**src/rtl/dac_shift_autocal.sv**
```systemverilog
// ---------------------------------------------------------------------------
// dac_shift_autocal
//
// Hardware shift-calibration sequencer for the DAC output path. For every
// channel selected in the latched mask, in ascending order, it routes the
// channel to the static output register and broadcasts a constant target
// word. It then sweeps that channel's shift amount from 0 upward. It stops at
// the first shift where samples WAVE_POS-1, WAVE_POS and WAVE_POS+1 of the
// channel's DAC output word all equal the target. If no shift up to MAX_SHIFT
// locks, the channel is marked failed and its original shift is put back.
//
// Ports
//   clk, rst        clock, asynchronous active-low reset
//   start, abort    run control pulses (abort wins over start)
//   ch_mask, target channel selection and wave value, latched on start
//   dac_tdata       per-channel DAC words, channel c at [c*SAMPLES*SAMPLE_W +: ...]
//   dac_tvalid      per-channel beat valid, paces the settle counter
//   shift_wr_*      manual shift write, honoured only while not busy
//   shift_amt       registered shift per channel, channel c at [c*SHIFT_W +: ...]
//   mux_sel         1 = channel driven from the static output register
//   static_val      latched target while busy, 0 otherwise
//   busy, done      run in progress / one-cycle end-of-run pulse
//   pass_mask       channels that locked in the last run
//   fail_mask       channels that exhausted the sweep in the last run
// ---------------------------------------------------------------------------
module dac_shift_autocal #(
    parameter int NUM_CH     = 4,
    parameter int SAMPLES    = 16,
    parameter int SAMPLE_W   = 16,
    parameter int SHIFT_W    = 4,
    parameter int MAX_SHIFT  = 10,
    parameter int WAVE_POS   = 8,
    parameter int SETTLE_CYC = 10
) (
    input  logic                               clk,
    input  logic                               rst,
    input  logic                               start,
    input  logic                               abort,
    input  logic [NUM_CH-1:0]                  ch_mask,
    input  logic [SAMPLE_W-1:0]                target,
    input  logic [NUM_CH*SAMPLES*SAMPLE_W-1:0] dac_tdata,
    input  logic [NUM_CH-1:0]                  dac_tvalid,
    input  logic                               shift_wr_en,
    input  logic [$clog2(NUM_CH)-1:0]          shift_wr_ch,
    input  logic [SHIFT_W-1:0]                 shift_wr_data,
    output logic [NUM_CH*SHIFT_W-1:0]          shift_amt,
    output logic [NUM_CH-1:0]                  mux_sel,
    output logic [SAMPLE_W-1:0]                static_val,
    output logic                               busy,
    output logic                               done,
    output logic [NUM_CH-1:0]                  pass_mask,
    output logic [NUM_CH-1:0]                  fail_mask
);

    localparam int CH_W   = $clog2(NUM_CH);
    localparam int CNT_W  = $clog2(SETTLE_CYC + 1);
    localparam int WORD_W = SAMPLES * SAMPLE_W;

    typedef enum logic [2:0] {
        ST_IDLE   = 3'd0,
        ST_SEEK   = 3'd1,
        ST_SETTLE = 3'd2,
        ST_CHECK  = 3'd3,
        ST_FIN    = 3'd4
    } state_e;

    state_e               state_q, state_d;
    logic [NUM_CH-1:0]    mask_q, mask_d;
    logic [NUM_CH-1:0]    proc_q, proc_d;
    logic [SAMPLE_W-1:0]  target_q, target_d;
    logic [CH_W-1:0]      ch_q, ch_d;
    logic [SHIFT_W-1:0]   saved_q, saved_d;
    logic [SHIFT_W-1:0]   shift_q [NUM_CH];
    logic [SHIFT_W-1:0]   shift_d [NUM_CH];
    logic [NUM_CH-1:0]    mux_q, mux_d;
    logic [CNT_W-1:0]     cnt_q, cnt_d;
    logic [NUM_CH-1:0]    pass_q, pass_d;
    logic [NUM_CH-1:0]    fail_q, fail_d;
    logic                 busy_q, busy_d;
    logic                 done_q, done_d;
    logic [SAMPLE_W-1:0]  static_q, static_d;

    logic [NUM_CH-1:0]    match_vec_s;
    logic [NUM_CH-1:0]    pend_s;
    logic                 seek_hit_s;
    logic [CH_W-1:0]      seek_ch_s;
    logic                 cur_match_s;
    logic                 cur_valid_s;
    logic [SHIFT_W-1:0]   cur_shift_s;
    logic                 settle_end_s;
    logic                 can_step_s;
    logic                 wr_ok_s;
    logic                 unused_tdata_s;

    // Only three samples per channel take part in the comparison.
    assign unused_tdata_s = ^dac_tdata;

    // Per-channel lock detect: the three samples around WAVE_POS equal the target.
    always_comb begin
        match_vec_s = '0;
        for (int i = 0; i < NUM_CH; i++) begin
            match_vec_s[i] = (dac_tdata[i*WORD_W + (WAVE_POS-1)*SAMPLE_W +: SAMPLE_W] == target_q)
                          && (dac_tdata[i*WORD_W +  WAVE_POS   *SAMPLE_W +: SAMPLE_W] == target_q)
                          && (dac_tdata[i*WORD_W + (WAVE_POS+1)*SAMPLE_W +: SAMPLE_W] == target_q);
        end
    end

    // Lowest pending channel: scanning downward leaves the lowest set bit last.
    always_comb begin
        pend_s     = mask_q & ~proc_q;
        seek_hit_s = |pend_s;
        seek_ch_s  = '0;
        for (int i = NUM_CH - 1; i >= 0; i--) begin
            seek_ch_s = pend_s[i] ? CH_W'(i) : seek_ch_s;
        end
    end

    // Status of the channel currently being swept.
    always_comb begin
        cur_match_s  = match_vec_s[ch_q];
        cur_valid_s  = dac_tvalid[ch_q];
        cur_shift_s  = shift_q[ch_q];
        settle_end_s = cur_valid_s && (cnt_q == CNT_W'(SETTLE_CYC - 1));
        can_step_s   = (cur_shift_s < SHIFT_W'(MAX_SHIFT));
        wr_ok_s      = shift_wr_en && !busy_q;
    end

    // FSM state register.
    always_ff @(posedge clk or negedge rst) begin
        if (!rst) begin
            state_q <= ST_IDLE;
        end else begin
            state_q <= state_d;
        end
    end

    // FSM next-state logic; abort returns to IDLE from any active state.
    always_comb begin
        state_d = state_q;
        case (state_q)
            ST_IDLE: begin
                if (start && !abort) state_d = ST_SEEK;
                else                 state_d = ST_IDLE;
            end
            ST_SEEK: begin
                if (abort)           state_d = ST_IDLE;
                else if (seek_hit_s) state_d = ST_SETTLE;
                else                 state_d = ST_FIN;
            end
            ST_SETTLE: begin
                if (abort)             state_d = ST_IDLE;
                else if (settle_end_s) state_d = ST_CHECK;
                else                   state_d = ST_SETTLE;
            end
            ST_CHECK: begin
                if (abort)            state_d = ST_IDLE;
                else if (cur_match_s) state_d = ST_SEEK;
                else if (can_step_s)  state_d = ST_SETTLE;
                else                  state_d = ST_SEEK;
            end
            ST_FIN:  state_d = ST_IDLE;
            default: state_d = ST_IDLE;
        endcase
    end

    // FSM output / datapath next values; outputs describe the state being entered.
    always_comb begin
        mask_d   = mask_q;
        proc_d   = proc_q;
        target_d = target_q;
        ch_d     = ch_q;
        saved_d  = saved_q;
        shift_d  = shift_q;
        mux_d    = mux_q;
        cnt_d    = cnt_q;
        pass_d   = pass_q;
        fail_d   = fail_q;
        busy_d   = busy_q;
        done_d   = 1'b0;
        case (state_q)
            ST_IDLE: begin
                if (start && !abort) begin
                    mask_d   = ch_mask;
                    target_d = target;
                    proc_d   = '0;
                    pass_d   = '0;
                    fail_d   = '0;
                    busy_d   = 1'b1;
                end else begin
                    busy_d   = 1'b0;
                end
            end
            ST_SEEK: begin
                if (abort) begin
                    mux_d  = '0;
                    busy_d = 1'b0;
                end else if (seek_hit_s) begin
                    ch_d               = seek_ch_s;
                    saved_d            = shift_q[seek_ch_s];
                    shift_d[seek_ch_s] = '0;
                    mux_d[seek_ch_s]   = 1'b1;
                    proc_d[seek_ch_s]  = 1'b1;
                    cnt_d              = '0;
                end else begin
                    busy_d = 1'b0;
                    done_d = 1'b1;
                end
            end
            ST_SETTLE: begin
                if (abort) begin
                    shift_d[ch_q] = saved_q;
                    mux_d         = '0;
                    busy_d        = 1'b0;
                end else if (cur_valid_s) begin
                    cnt_d = cnt_q + CNT_W'(1);
                end else begin
                    cnt_d = cnt_q;
                end
            end
            ST_CHECK: begin
                if (abort) begin
                    shift_d[ch_q] = saved_q;
                    mux_d         = '0;
                    busy_d        = 1'b0;
                end else if (cur_match_s) begin
                    pass_d[ch_q] = 1'b1;
                    mux_d[ch_q]  = 1'b0;
                end else if (can_step_s) begin
                    shift_d[ch_q] = cur_shift_s + SHIFT_W'(1);
                    cnt_d         = '0;
                end else begin
                    fail_d[ch_q]  = 1'b1;
                    shift_d[ch_q] = saved_q;
                    mux_d[ch_q]   = 1'b0;
                end
            end
            ST_FIN: begin
                busy_d = 1'b0;
            end
            default: begin
                mux_d  = '0;
                busy_d = 1'b0;
            end
        endcase
        // Manual writes only land while no run owns the shift registers.
        for (int i = 0; i < NUM_CH; i++) begin
            shift_d[i] = (wr_ok_s && (shift_wr_ch == CH_W'(i))) ? shift_wr_data : shift_d[i];
        end
        static_d = busy_d ? target_d : '0;
    end

    // Datapath and output registers.
    always_ff @(posedge clk or negedge rst) begin
        if (!rst) begin
            mask_q   <= '0;
            proc_q   <= '0;
            target_q <= '0;
            ch_q     <= '0;
            saved_q  <= '0;
            for (int i = 0; i < NUM_CH; i++) begin
                shift_q[i] <= '0;
            end
            mux_q    <= '0;
            cnt_q    <= '0;
            pass_q   <= '0;
            fail_q   <= '0;
            busy_q   <= 1'b0;
            done_q   <= 1'b0;
            static_q <= '0;
        end else begin
            mask_q   <= mask_d;
            proc_q   <= proc_d;
            target_q <= target_d;
            ch_q     <= ch_d;
            saved_q  <= saved_d;
            shift_q  <= shift_d;
            mux_q    <= mux_d;
            cnt_q    <= cnt_d;
            pass_q   <= pass_d;
            fail_q   <= fail_d;
            busy_q   <= busy_d;
            done_q   <= done_d;
            static_q <= static_d;
        end
    end

    // Pack per-channel shift registers onto the output bus.
    always_comb begin
        shift_amt = '0;
        for (int i = 0; i < NUM_CH; i++) begin
            shift_amt[i*SHIFT_W +: SHIFT_W] = shift_q[i];
        end
    end

    assign mux_sel    = mux_q;
    assign static_val = static_q;
    assign busy       = busy_q;
    assign done       = done_q;
    assign pass_mask  = pass_q;
    assign fail_mask  = fail_q;

endmodule
```
**config.mk**
```make
export PLATFORM = asap7
export DESIGN_NAME = dac_shift_autocal
export DESIGN_NICKNAME = d
export VERILOG_FILES = /design/src/rtl/dac_shift_autocal.sv
export SDC_FILE = /design/constraint.sdc
export NUM_CORES = 1
export LEC_CHECK = 0
export ABC_AREA = 1
export CORE_AREA = 1 1 37 37.2
export CORNER = TC
export DETAILED_ROUTE_END_ITERATION = 6
export DIE_AREA = 0 0 38 38.2
export DONT_BUFFER_PORTS = 1
export PLACE_DENSITY_LB_ADDON = 0.15
export SLEW_MARGIN = 30
export SYNTH_ARGS = -nofsm -noshare
export SYNTH_HDL_FRONTEND = slang
export SYNTH_SLANG_ARGS = --single-unit
```
**constraint.sdc**
```tcl
# times in ps, capacitances in fF
create_clock -name clk -period 430 [get_ports clk]
set_input_delay 64.5 -clock clk [delete_from_list [all_inputs] [get_ports clk]]
set_output_delay 64.5 -clock clk [all_outputs]
set_load 10 [all_outputs]
```
==> results of run 1 <==
## report_power, final
| group | switching (mW) | internal (mW) | leakage, nW |
|---|---|---|---|
| registers | 0.0594 | 0.273 | 12.8 |
| clock network | 0.104 | 0.0874 | 3.09 |
| logic | 0.942 | 0.679 | 102 |
| total | 1.11 | 1.04 | 118 |
## cells by family (layout without fill, tap and decap cells)
logic type / Yosys count / after routing / share of synthesized area [%]
compound gates: 215 / 215 / 15.4
simple gates: 485 / 485 / 28.3
buf+inv: 165 / 200 / 8.62
other cells: 1 / 82 / 0.0280
flops: 82 / 82 / 19.9
xor+xnor: 268 / 268 / 27.7
## path summary, 6_finish.rpt
check	slack [ps]	to	from	cells after the start
min in group asynchronous	12	shift_amt[5]$_DFFE_PN0P_	rst	2
worst max-delay path	21	static_val[6]$_DFF_PN0_	mask_q[0]$_DFFE_PN0P_	10
worst min-delay path	8	mask_q[2]$_DFFE_PN0P_	ch_mask[2]	1
max in group asynchronous	307	static_val[7]$_DFF_PN0_	rst	3
worst max register to register	21	static_val[6]$_DFF_PN0_	mask_q[0]$_DFFE_PN0P_	10
worst min register to register	59	pass_mask[0]$_DFFE_PN0P_	pass_mask[0]$_DFFE_PN0P_	1
## area by class of cell
cell class	count	area (sq um)
inverter	109	4.87
timing repair buffer	75	7.74
multi-input combinational	968	112
clock buffer	10	1.75
tie	82	3.59
clock inverter	6	1.01
tap	333	9.71
fill	5088	1120
sequential	82	31.1
## critical path, cell delays in order (launching register included)
cell                     delay (ps)
DFFASRHQNx1_ASAP7_75t_R          69
NOR2x1_ASAP7_75t_R               24
INVx1_ASAP7_75t_R                13
NAND2x1_ASAP7_75t_R              24
OR3x1_ASAP7_75t_R                36
AND2x2_ASAP7_75t_R               40
INVx2_ASAP7_75t_R                24
AND2x2_ASAP7_75t_R               30
INVx1_ASAP7_75t_R                16
AO21x2_ASAP7_75t_R               55
AND2x2_ASAP7_75t_R               37
## cells in the final DEF (no fill, tap or decap), types with 2 or more instances in the layout
| cell type | n |
|---|---|
| AND2x2_ASAP7_75t_R | 49 |
| AND3x1_ASAP7_75t_R | 23 |
| AND4x1_ASAP7_75t_R | 3 |
| AO21x1_ASAP7_75t_R | 50 |
| AO221x1_ASAP7_75t_R | 6 |
| AO22x1_ASAP7_75t_R | 5 |
| AO32x1_ASAP7_75t_R | 5 |
| AOI21x1_ASAP7_75t_R | 51 |
| AOI22x1_ASAP7_75t_R | 6 |
| BUFx2_ASAP7_75t_R | 13 |
| BUFx3_ASAP7_75t_R | 44 |
| BUFx6f_ASAP7_75t_R | 16 |
| BUFx8_ASAP7_75t_R | 11 |
| DFFASRHQNx1_ASAP7_75t_R | 82 |
| INVx1_ASAP7_75t_R | 103 |
| INVx2_ASAP7_75t_R | 5 |
| INVx3_ASAP7_75t_R | 3 |
| NAND2x1_ASAP7_75t_R | 191 |
| NAND2x2_ASAP7_75t_R | 4 |
| NAND3x1_ASAP7_75t_R | 13 |
| NOR2x1_ASAP7_75t_R | 186 |
| NOR2x2_ASAP7_75t_R | 4 |
| NOR3x1_ASAP7_75t_R | 5 |
| OA211x2_ASAP7_75t_R | 2 |
| OA21x2_ASAP7_75t_R | 16 |
| OA22x2_ASAP7_75t_R | 4 |
| OAI21x1_ASAP7_75t_R | 67 |
| OR2x2_ASAP7_75t_R | 2 |
| OR3x1_ASAP7_75t_R | 4 |
| TIEHIx1_ASAP7_75t_R | 82 |
| XNOR2x1_ASAP7_75t_R | 6 |
| XNOR2x2_ASAP7_75t_R | 84 |
| XOR2x1_ASAP7_75t_R | 14 |
| XOR2x2_ASAP7_75t_R | 164 |
## metal layers
layer  part of all wire [%]  GRT usage (%)  vias up
M7                        0              0        -
M6                        0              0        0
M5                      2.1          0.847        0
M4                       17           4.61       93
M3                       42           8.70      634
M2                       39           10.2     5937
M1                        -              -     3912
## registers in the layout (all words and copies together) (netlist names)
signal and cells:
ch_q 2, static_val 16, state_q 2, mask_q 4, saved_q 4, done 1
shift_amt 16, cnt_q 4, busy 1, proc_q 4, pass_mask 4, target_q 16
mux_sel 4, fail_mask 4
## what timing repair did
item,in CTS,in global routing
setup endpoints to repair,0,9
hold buffers,14,0
endpoints found under the hold margin,94,0
setup buffers,0,2
==> results_dict.tcl, run 1 <==
set metrics [dict create \
    outcome "complete, no violations" \
    die_area_sq_um 1450 \
    route.detailed.vias_per_inst 6.35 \
    totalPowerFinal_mw 2.15 \
    maxCapViolCount 0 \
    avgRoutedWirePerCell_microns 3.61 \
    dominantRegCellSynth "DFFASRHQNx1_ASAP7_75t_R" \
    max-vdd-ir-drop_uv 1750 \
    route.m3.wl_microns 2530 \
    final_critical_path_setup_slack_ps 20.6 \
    synth-async-reset-ratio_pct 100 \
    total_instance_count_after_detailed_placement 1632 \
    core_region_area_sq_um 1290 \
    wire_length_of_the_first_global_routing_pass_microns 7880 \
    synth.top_cell.area_share_pct 19.9 \
    initial_core_util_pct 12.1 \
    routed-via-count 10600 \
    globalRouteOverflowTotal 0 \
    antenna_cells 0 \
    relSlewSlack_pct 48.3 \
    cp.required_ps 474 \
    synth.yosys.seq_area_share_pct 19.9 \
    post-synth-top-area-cell "DFFASRHQNx1_ASAP7_75t_R" \
    synth_area_leaders "DFFASRHQNx1_ASAP7_75t_R (20%), XOR2x2_ASAP7_75t_R (17%), NAND2x1_ASAP7_75t_R (11%)" \
    worst-setup-path-type "reg -> reg" \
    drt_iter0_markers 104 \
    via_count_of_the_first_global_routing_pass 9451 \
    drc_errors 0 \
    pin_count_of_the_biggest_net_entering_global_routing 83 \
    worst_hold_slack_ps 7.57 \
    drive_above_1_share_pct 32.1 \
    dpl_worst_slack_ps 18.8 \
    gpl.final_weighted_congestion 0.567 \
    syn_area_per_cell_sq_um 0.128 \
    final_max_slew_viol_count 0 \
    num_io_pins 1105 \
    crit_path_max_fanout 17 \
    synth.distinct_cells 39 \
    area_delta_synth_final_pct 9.74 \
    dpl.hpwl_microns 5190 \
    fin_tns_setup_ps 0 \
    synthesis_warning_total 1 \
    finalHoldViolations 0 \
    post_layout_inst_area_sq_um 171 \
    period_minus_slack_ps 409 \
    fmax_ghz 2.44 \
    clk_root_buffer_cell "BUFx8_ASAP7_75t_R" \
    die_x_microns 38 \
    post_synth_instance_area_sq_um 156 \
    leakage_nw 118 \
    gr-usage-all-layers_pct 4.92 \
    insertion_delay_ps 63 \
    finish.net_count 2386 \
    total_wirelength_microns 6010 \
    dpl-instance-area_sq_um 167 \
    post_synth_inst_count 1216 \
    cp_data_arrival_time_ps 453 \
    final_standard_cell_count_with_taps_included_and_fillers_excluded 1665 \
    postLayoutCoreUtil_pct 13.3 \
    yosys-top-cells-count "NAND2x1_ASAP7_75t_R (192), NOR2x1_ASAP7_75t_R (186), XOR2x2_ASAP7_75t_R (164)" \
    tritoncts.num_buffers 9 \
    cellPowerDensity_nw_per_um2 12500 \
    io_buffer_count 0 \
    m4_length_microns 1030 \
    synth.most_common_cell "NAND2x1_ASAP7_75t_R" \
    first_pass_iters 4 \
    postRouteAntennaNets 0 \
    tritoncts_clock_tree "done" \
    floorplan.rows 133 \
    finalClockSkew_ps 5.78 \
    hold_path.class "in -> reg" \
    clock_tree.buffer_depth 2 \
    setup_violations 0 \
    cts.sinks 82 \
    height_of_the_die_microns 38.2 \
    cp-end-kind "flip-flop" \
    worst_setup_hold_path_clk_slew_ps 21 \
    unrepaired_setup_endpoints_after_global_routing "no" \
    worst-slew-pin-transition_ps 165 \
    cp-start-kind "flip-flop" \
    post_route_clock_period_utilization_pct 95.2 \
    wirelength_m2_microns 2320 \
    htree_num_levels 3 \
    yosys_register_bits 82 \
]
(Power assumes the default switching activity.)
==> run 2, diff against run 1 <==
- CORE_AREA: 1 1 37 37.2 -> 1 1 36.7 36.9
- DIE_AREA: 0 0 38 38.2 -> 0 0 37.7 37.9
==> run 2 against run 1 <==
Net effect:
- first-iteration DRC count rose by 19%
- flip-flop and latch count is the same
- fmax fell by 0.36%
- cell count rose by 2.5%
- sequential power decreased by 2%
- critical path type unchanged
==> results_dict.tcl, run 2 (synthesis results as in run 1) <==
set metrics [dict create \
    worst-r2r-setup-slack_ps 19 \
    gpl.final_weighted_congestion 0.553 \
    htree_num_levels 3 \
    first_pass_iters 4 \
    final_max_slew_viol_count 0 \
    post_route_clock_period_utilization_pct 95.6 \
    die_area_sq_um 1430 \
    antenna_cells 0 \
    min-delay-start "target[6]" \
    mostFrequentLayoutCell "NAND2x1_ASAP7_75t_R" \
    worst-slew-pin-transition_ps 174 \
    tritoncts_clock_tree "done" \
    worst_setup_hold_path_clk_slew_ps 20 \
    clk_root_buffer_cell "BUFx8_ASAP7_75t_R" \
    ff2ff_path_depth 15 \
    timing.hold.worst_path_depth 1 \
    wirelength_m2_microns 2340 \
    setup_violations 0 \
    cellPowerDensity_nw_per_um2 12800 \
    maxCapViolCount 0 \
    hold_path.class "in -> reg" \
    finalClockSkew_ps 7.51 \
    pin_count_of_the_biggest_net_entering_global_routing 83 \
    insertion_delay_ps 64 \
    gr-usage-all-layers_pct 5.06 \
    initial_core_util_pct 12.3 \
    total_wirelength_microns 6100 \
    floorplan.rows 132 \
    mostFrequentLayoutCells "NAND2x1_ASAP7_75t_R (191), NOR2x1_ASAP7_75t_R (186), XOR2x2_ASAP7_75t_R (164), INVx1_ASAP7_75t_R (103), BUFx3_ASAP7_75t_R (89)" \
    worst_hold_slack_ps 8.50 \
    clock_tree.buffer_depth 2 \
    fin_tns_setup_ps 0 \
    finish.net_count 2431 \
    die_x_microns 37.7 \
    worst-setup-path-type "reg -> reg" \
    cp-start-kind "flip-flop" \
    outcome "complete, no violations" \
    critical_path.reg2reg.endpoint "shift_amt[5]$_DFFE_PN0P_" \
    cp.required_ps 471 \
    dpl.hpwl_microns 5210 \
    max-vdd-ir-drop_uv 2150 \
    m4_length_microns 978 \
    crit_path_max_fanout 14 \
    finalHoldViolations 0 \
    critical_path.reg2reg.startpoint "target_q[12]$_DFF_PN0_" \
    globalRouteOverflowTotal 0 \
    cp-end-kind "flip-flop" \
    via_count_of_the_first_global_routing_pass 9682 \
    tritoncts.num_buffers 9 \
    period_minus_slack_ps 411 \
    wire_length_of_the_first_global_routing_pass_microns 7970 \
    io_buffer_count 0 \
    cp_data_arrival_time_ps 452 \
    leakage_nw 126 \
    avgRoutedWirePerCell_microns 3.57 \
    relSlewSlack_pct 45.5 \
    height_of_the_die_microns 37.9 \
    drt_iter0_markers 124 \
    postRouteAntennaNets 0 \
    route.m3.wl_microns 2570 \
    drive_above_1_share_pct 34.3 \
    cts.sinks 82 \
    drc_errors 0 \
    num_io_pins 1105 \
    routed.top_layer "M5" \
    area_delta_synth_final_pct 12.9 \
    fmax_ghz 2.43 \
    routed-via-count 10800 \
    worst_hold_path.endpoint "target_q[6]$_DFF_PN0_" \
    totalPowerFinal_mw 2.25 \
    fillerInstances 5070 \
    core_region_area_sq_um 1270 \
    route.detailed.vias_per_inst 6.35 \
]
-- run 2: cell types whose count changed in the layout (fill, tap and decap cells not counted), sizes merged --
cell | previous run | this run
CKINVDC | 2 | 1
INV | 113 | 112
BUF | 85 | 131
-- run 2: report_power, final --
part,total (mW),switching [mW],internal (mW)
combinational,1.73,0.967,0.763
clock,0.197,0.102,0.0946
sequential,0.327,0.0539,0.273
total,2.25,1.12,1.13
-- run 2: area by class of cell --
cell class / instances / area, sq um / share of cell area, %
tie cells: 82 / 3.59 / 2.03
well taps: 331 / 9.65 / 5.47
flip-flops and latches: 82 / 31.1 / 17.6
clock inverters: 4 / 0.612 / 0.347
repair buffers: 120 / 12.9 / 7.31
inverters: 109 / 4.87 / 2.76
clock buffers: 11 / 1.95 / 1.11
multi-input cells: 968 / 112 / 63.3
-- run 2: worst max-delay path by stage --
stage / start / endpoint / slack (ps) / cells past startpoint
2_1_floorplan: done$_DFF_PN0_ / shift_amt[6]$_DFFE_PN0P_ / 45 / 10
3_3_place_gp: target_q[12]$_DFF_PN0_ / shift_amt[7]$_DFFE_PN0P_ / 9 / 15
3_5_place_dp: target_q[12]$_DFF_PN0_ / shift_amt[6]$_DFFE_PN0P_ / 8 / 15
4_1_cts: target_q[12]$_DFF_PN0_ / shift_amt[7]$_DFFE_PN0P_ / 6 / 15
5_1_grt: target_q[12]$_DFF_PN0_ / shift_amt[5]$_DFFE_PN0P_ / -0.5 / 15
6_report: target_q[12]$_DFF_PN0_ / shift_amt[5]$_DFFE_PN0P_ / 19 / 15
-- run 2: worst max-delay path, stage by stage, from the launching register on --
cell,delay (ps)
DFFASRHQNx1_ASAP7_75t_R,67
BUFx6f_ASAP7_75t_R,32
XOR2x2_ASAP7_75t_R,33
NAND2x1_ASAP7_75t_R,22
NOR2x1_ASAP7_75t_R,20
NAND2x1_ASAP7_75t_R,23
INVx1_ASAP7_75t_R,13
NAND2x1_ASAP7_75t_R,15
OAI21x1_ASAP7_75t_R,14
NAND2x2_ASAP7_75t_R,20
NOR2x2_ASAP7_75t_R,18
AOI21x1_ASAP7_75t_R,26
BUFx6f_ASAP7_75t_R,28
BUFx6f_ASAP7_75t_R,21
OAI21x1_ASAP7_75t_R,11
OAI21x1_ASAP7_75t_R,12
-- run 2: metal layers --
| layer | up-vias | track usage [%] |
|---|---|---|
| M7 | - | 0 |
| M6 | 0 | 0 |
| M5 | 0 | 1.31 |
| M4 | 102 | 4.52 |
| M3 | 615 | 9.04 |
| M2 | 6127 | 10.2 |
| M1 | 4000 | - |
-- run 2: timing repair --
item	CTS	global route
hold endpoints to repair	83	12
setup endpoints to repair	0	4
setup buffers	0	48
hold buffers	2	1
-- run 2: metrics by stage --
step / instance area (sq um) / setup WS, ps / util (%) / instances
CTS: 171 / 6.41 / 13.5 / 1656
global route: 176 / -0.510 / 13.9 / 1707
finish: 176 / 19.1 / 13.9 / 1707
detailed placement: 168 / 8.03 / 13.2 / 1639
floorplan: 160 / 45.4 / - / 1297
global placement: 168 / 9.22 / 13.2 / 1639
==> run 3, diff against run 2 <==
- RECOVER_POWER: unset -> 25
==> run 3 against run 2 <==
Net effect:
- sequential power about the same
- clock-buffer cell count is the same
- die area is the same
- clock skew down 0.21 ps
- via count down 0.11%
- sequential share of layout area about the same
- register-to-register slack about the same
- wire length hardly changed
- first-iteration DRC count fell by 21%
- worst setup slack better by 1.1 ps
- largest cell class unchanged
==> results_dict.tcl, run 3 (synthesis results as in run 1) <==
set metrics [dict create \
    worst-setup-path-type "reg -> reg" \
    max-vdd-ir-drop_uv 2150 \
    path_buf_inv 4 \
    finalHoldViolations 0 \
    gr-usage-all-layers_pct 5.06 \
    crit_path_max_incr_delay_ps 67 \
    relSlewSlack_pct 23.2 \
    wire_length_of_the_first_global_routing_pass_microns 7970 \
    outcome "complete, no violations" \
    timing.hold.worst_path_depth 1 \
    io_buffer_count 0 \
    via_count_of_the_first_global_routing_pass 9682 \
    die_x_microns 37.7 \
    clk_root_buffer_cell "BUFx8_ASAP7_75t_R" \
    postLayoutCoreUtil_pct 13.8 \
    clock_tree.buffer_depth 2 \
    floorplan.rows 132 \
    cp-end-kind "flip-flop" \
    groute.layer.m3.usage_pct 9.04 \
    crit_path_cell_trace "BUFx6f > XOR2x2 > NAND2x1 > NOR2x1 > NAND2x1 > INVx1 > NAND2x1 > OAI21x1 > NAND2x2 > NOR2x2 > AOI21x1 > BUFx6f > BUFx6f > OAI21x1 > OAI21x1" \
    mostFrequentLayoutCell "NAND2x1_ASAP7_75t_R" \
    pin_count_of_the_biggest_net_entering_global_routing 83 \
    initial_core_util_pct 12.3 \
    num_io_pins 1105 \
    finalClockSkew_ps 7.30 \
    drc_errors 0 \
    fmax_ghz 2.44 \
    first_pass_iters 4 \
    grt_most_used_layer "M2" \
    grt_util_m2_pct 10.2 \
    finish.net_count 2431 \
    avgRoutedWirePerCell_microns 3.58 \
    hold_path.class "in -> reg" \
    maxCapViolCount 0 \
    htree_num_levels 3 \
    critical_path_cell_count 15 \
    die_area_sq_um 1430 \
    dpl-instance-area_sq_um 168 \
    cp-start-kind "flip-flop" \
    final_max_slew_viol_count 0 \
    insertion_delay_ps 63 \
    area_delta_synth_final_pct 12.6 \
    cts.sinks 82 \
    tritoncts_clock_tree "done" \
    period_minus_slack_ps 410 \
    postRouteAntennaNets 0 \
    cellPowerDensity_nw_per_um2 12800 \
    mostFrequentLayoutCells "NAND2x1_ASAP7_75t_R (191), NOR2x1_ASAP7_75t_R (186), XOR2x2_ASAP7_75t_R (164), INVx1_ASAP7_75t_R (103), BUFx3_ASAP7_75t_R (89)" \
    gpl.final_weighted_congestion 0.553 \
    drt_iter0_markers 98 \
    setup_violations 0 \
    globalRouteOverflowTotal 0 \
    ff2ff_path_depth 15 \
    routed-via-count 10800 \
    gr-usage-m4_pct 4.52 \
    cp.required_ps 471 \
    core_region_area_sq_um 1270 \
    height_of_the_die_microns 37.9 \
    worst_path_dominant_cell_family "simple AND/OR/NAND/NOR gates" \
    fillerInstances 5074 \
    route.detailed.vias_per_inst 6.35 \
    worst-slew-pin-transition_ps 246 \
    worst_setup_hold_path_clk_slew_ps 20 \
    cp_data_arrival_time_ps 451 \
    fin_tns_setup_ps 0 \
    leakage_nw 125 \
    post_layout_inst_area_sq_um 176 \
    post_route_clock_period_utilization_pct 95.3 \
    antenna_cells 0 \
    dpl.hpwl_microns 5210 \
    total_wirelength_microns 6100 \
    crit_path_max_fanout 14 \
    totalPowerFinal_mw 2.25 \
    drive_above_1_share_pct 34.3 \
    tritoncts.num_buffers 9 \
    worst_path_max_delay_cell "DFFASRHQNx1_ASAP7_75t_R" \
]
run 3: worst paths after layout:
path	from	endpoint	slack, ps
setup / recovery	target_q[12]$_DFF_PN0_	shift_amt[5]$_DFFE_PN0P_	20
hold / removal	target[6]	target_q[6]$_DFF_PN0_	8
setup reg to reg	target_q[12]$_DFF_PN0_	shift_amt[5]$_DFFE_PN0P_	20
hold reg to reg	fail_mask[1]$_DFFE_PN0P_	fail_mask[1]$_DFFE_PN0P_	58
max in group asynchronous	rst	target_q[10]$_DFF_PN0_	185
min in group asynchronous	rst	shift_amt[13]$_DFFE_PN0P_	42
run 3: layer usage:
metal | vias to the layer above | wire length (microns)
M7 | - | 0
M6 | 0 | 0
M5 | 0 | 214
M4 | 100 | 973
M3 | 603 | 2570
M2 | 6129 | 2340
M1 | 4000 | -
run 3: final cells by class:
type                            count  area, sq um  share of cell area [%]
Clock buffer                       11         1.95                    1.11
Clock inverter                      4        0.612                   0.348
Inverter                          109         4.87                    2.77
Multi-Input combinational cell    968          112                    63.5
Sequential cell                    82         31.1                    17.7
Tap cell                          331         9.65                    5.49
Tie cell                           82         3.59                    2.04
Timing Repair Buffer              120         12.4                    7.06
run 3: repair_timing:
action                     4_1_cts  5_1_grt
setup endpoints to repair        0        4
hold buffers                     2        1
setup buffers                    0       48
hold endpoints to repair        83       12
run 3: through the flow:
stage,hold slack [ps],setup WS [ps],cells
final,8.48,20.2,1707
after global routing,0.588,-0.510,1707
after CTS,0.214,6.41,1656
after detailed placement,45.2,8.03,1639
after global placement,45.4,9.22,1639
after floorplan,43.3,45.4,1297
run 3: where the power goes:
group	total (mW)	internal, mW	switching [mW]	leakage [nW]
logic	1.73	0.761	0.966	109
registers	0.327	0.273	0.0538	12.8
clock network	0.197	0.0946	0.102	3.19
total	2.25	1.13	1.12	125
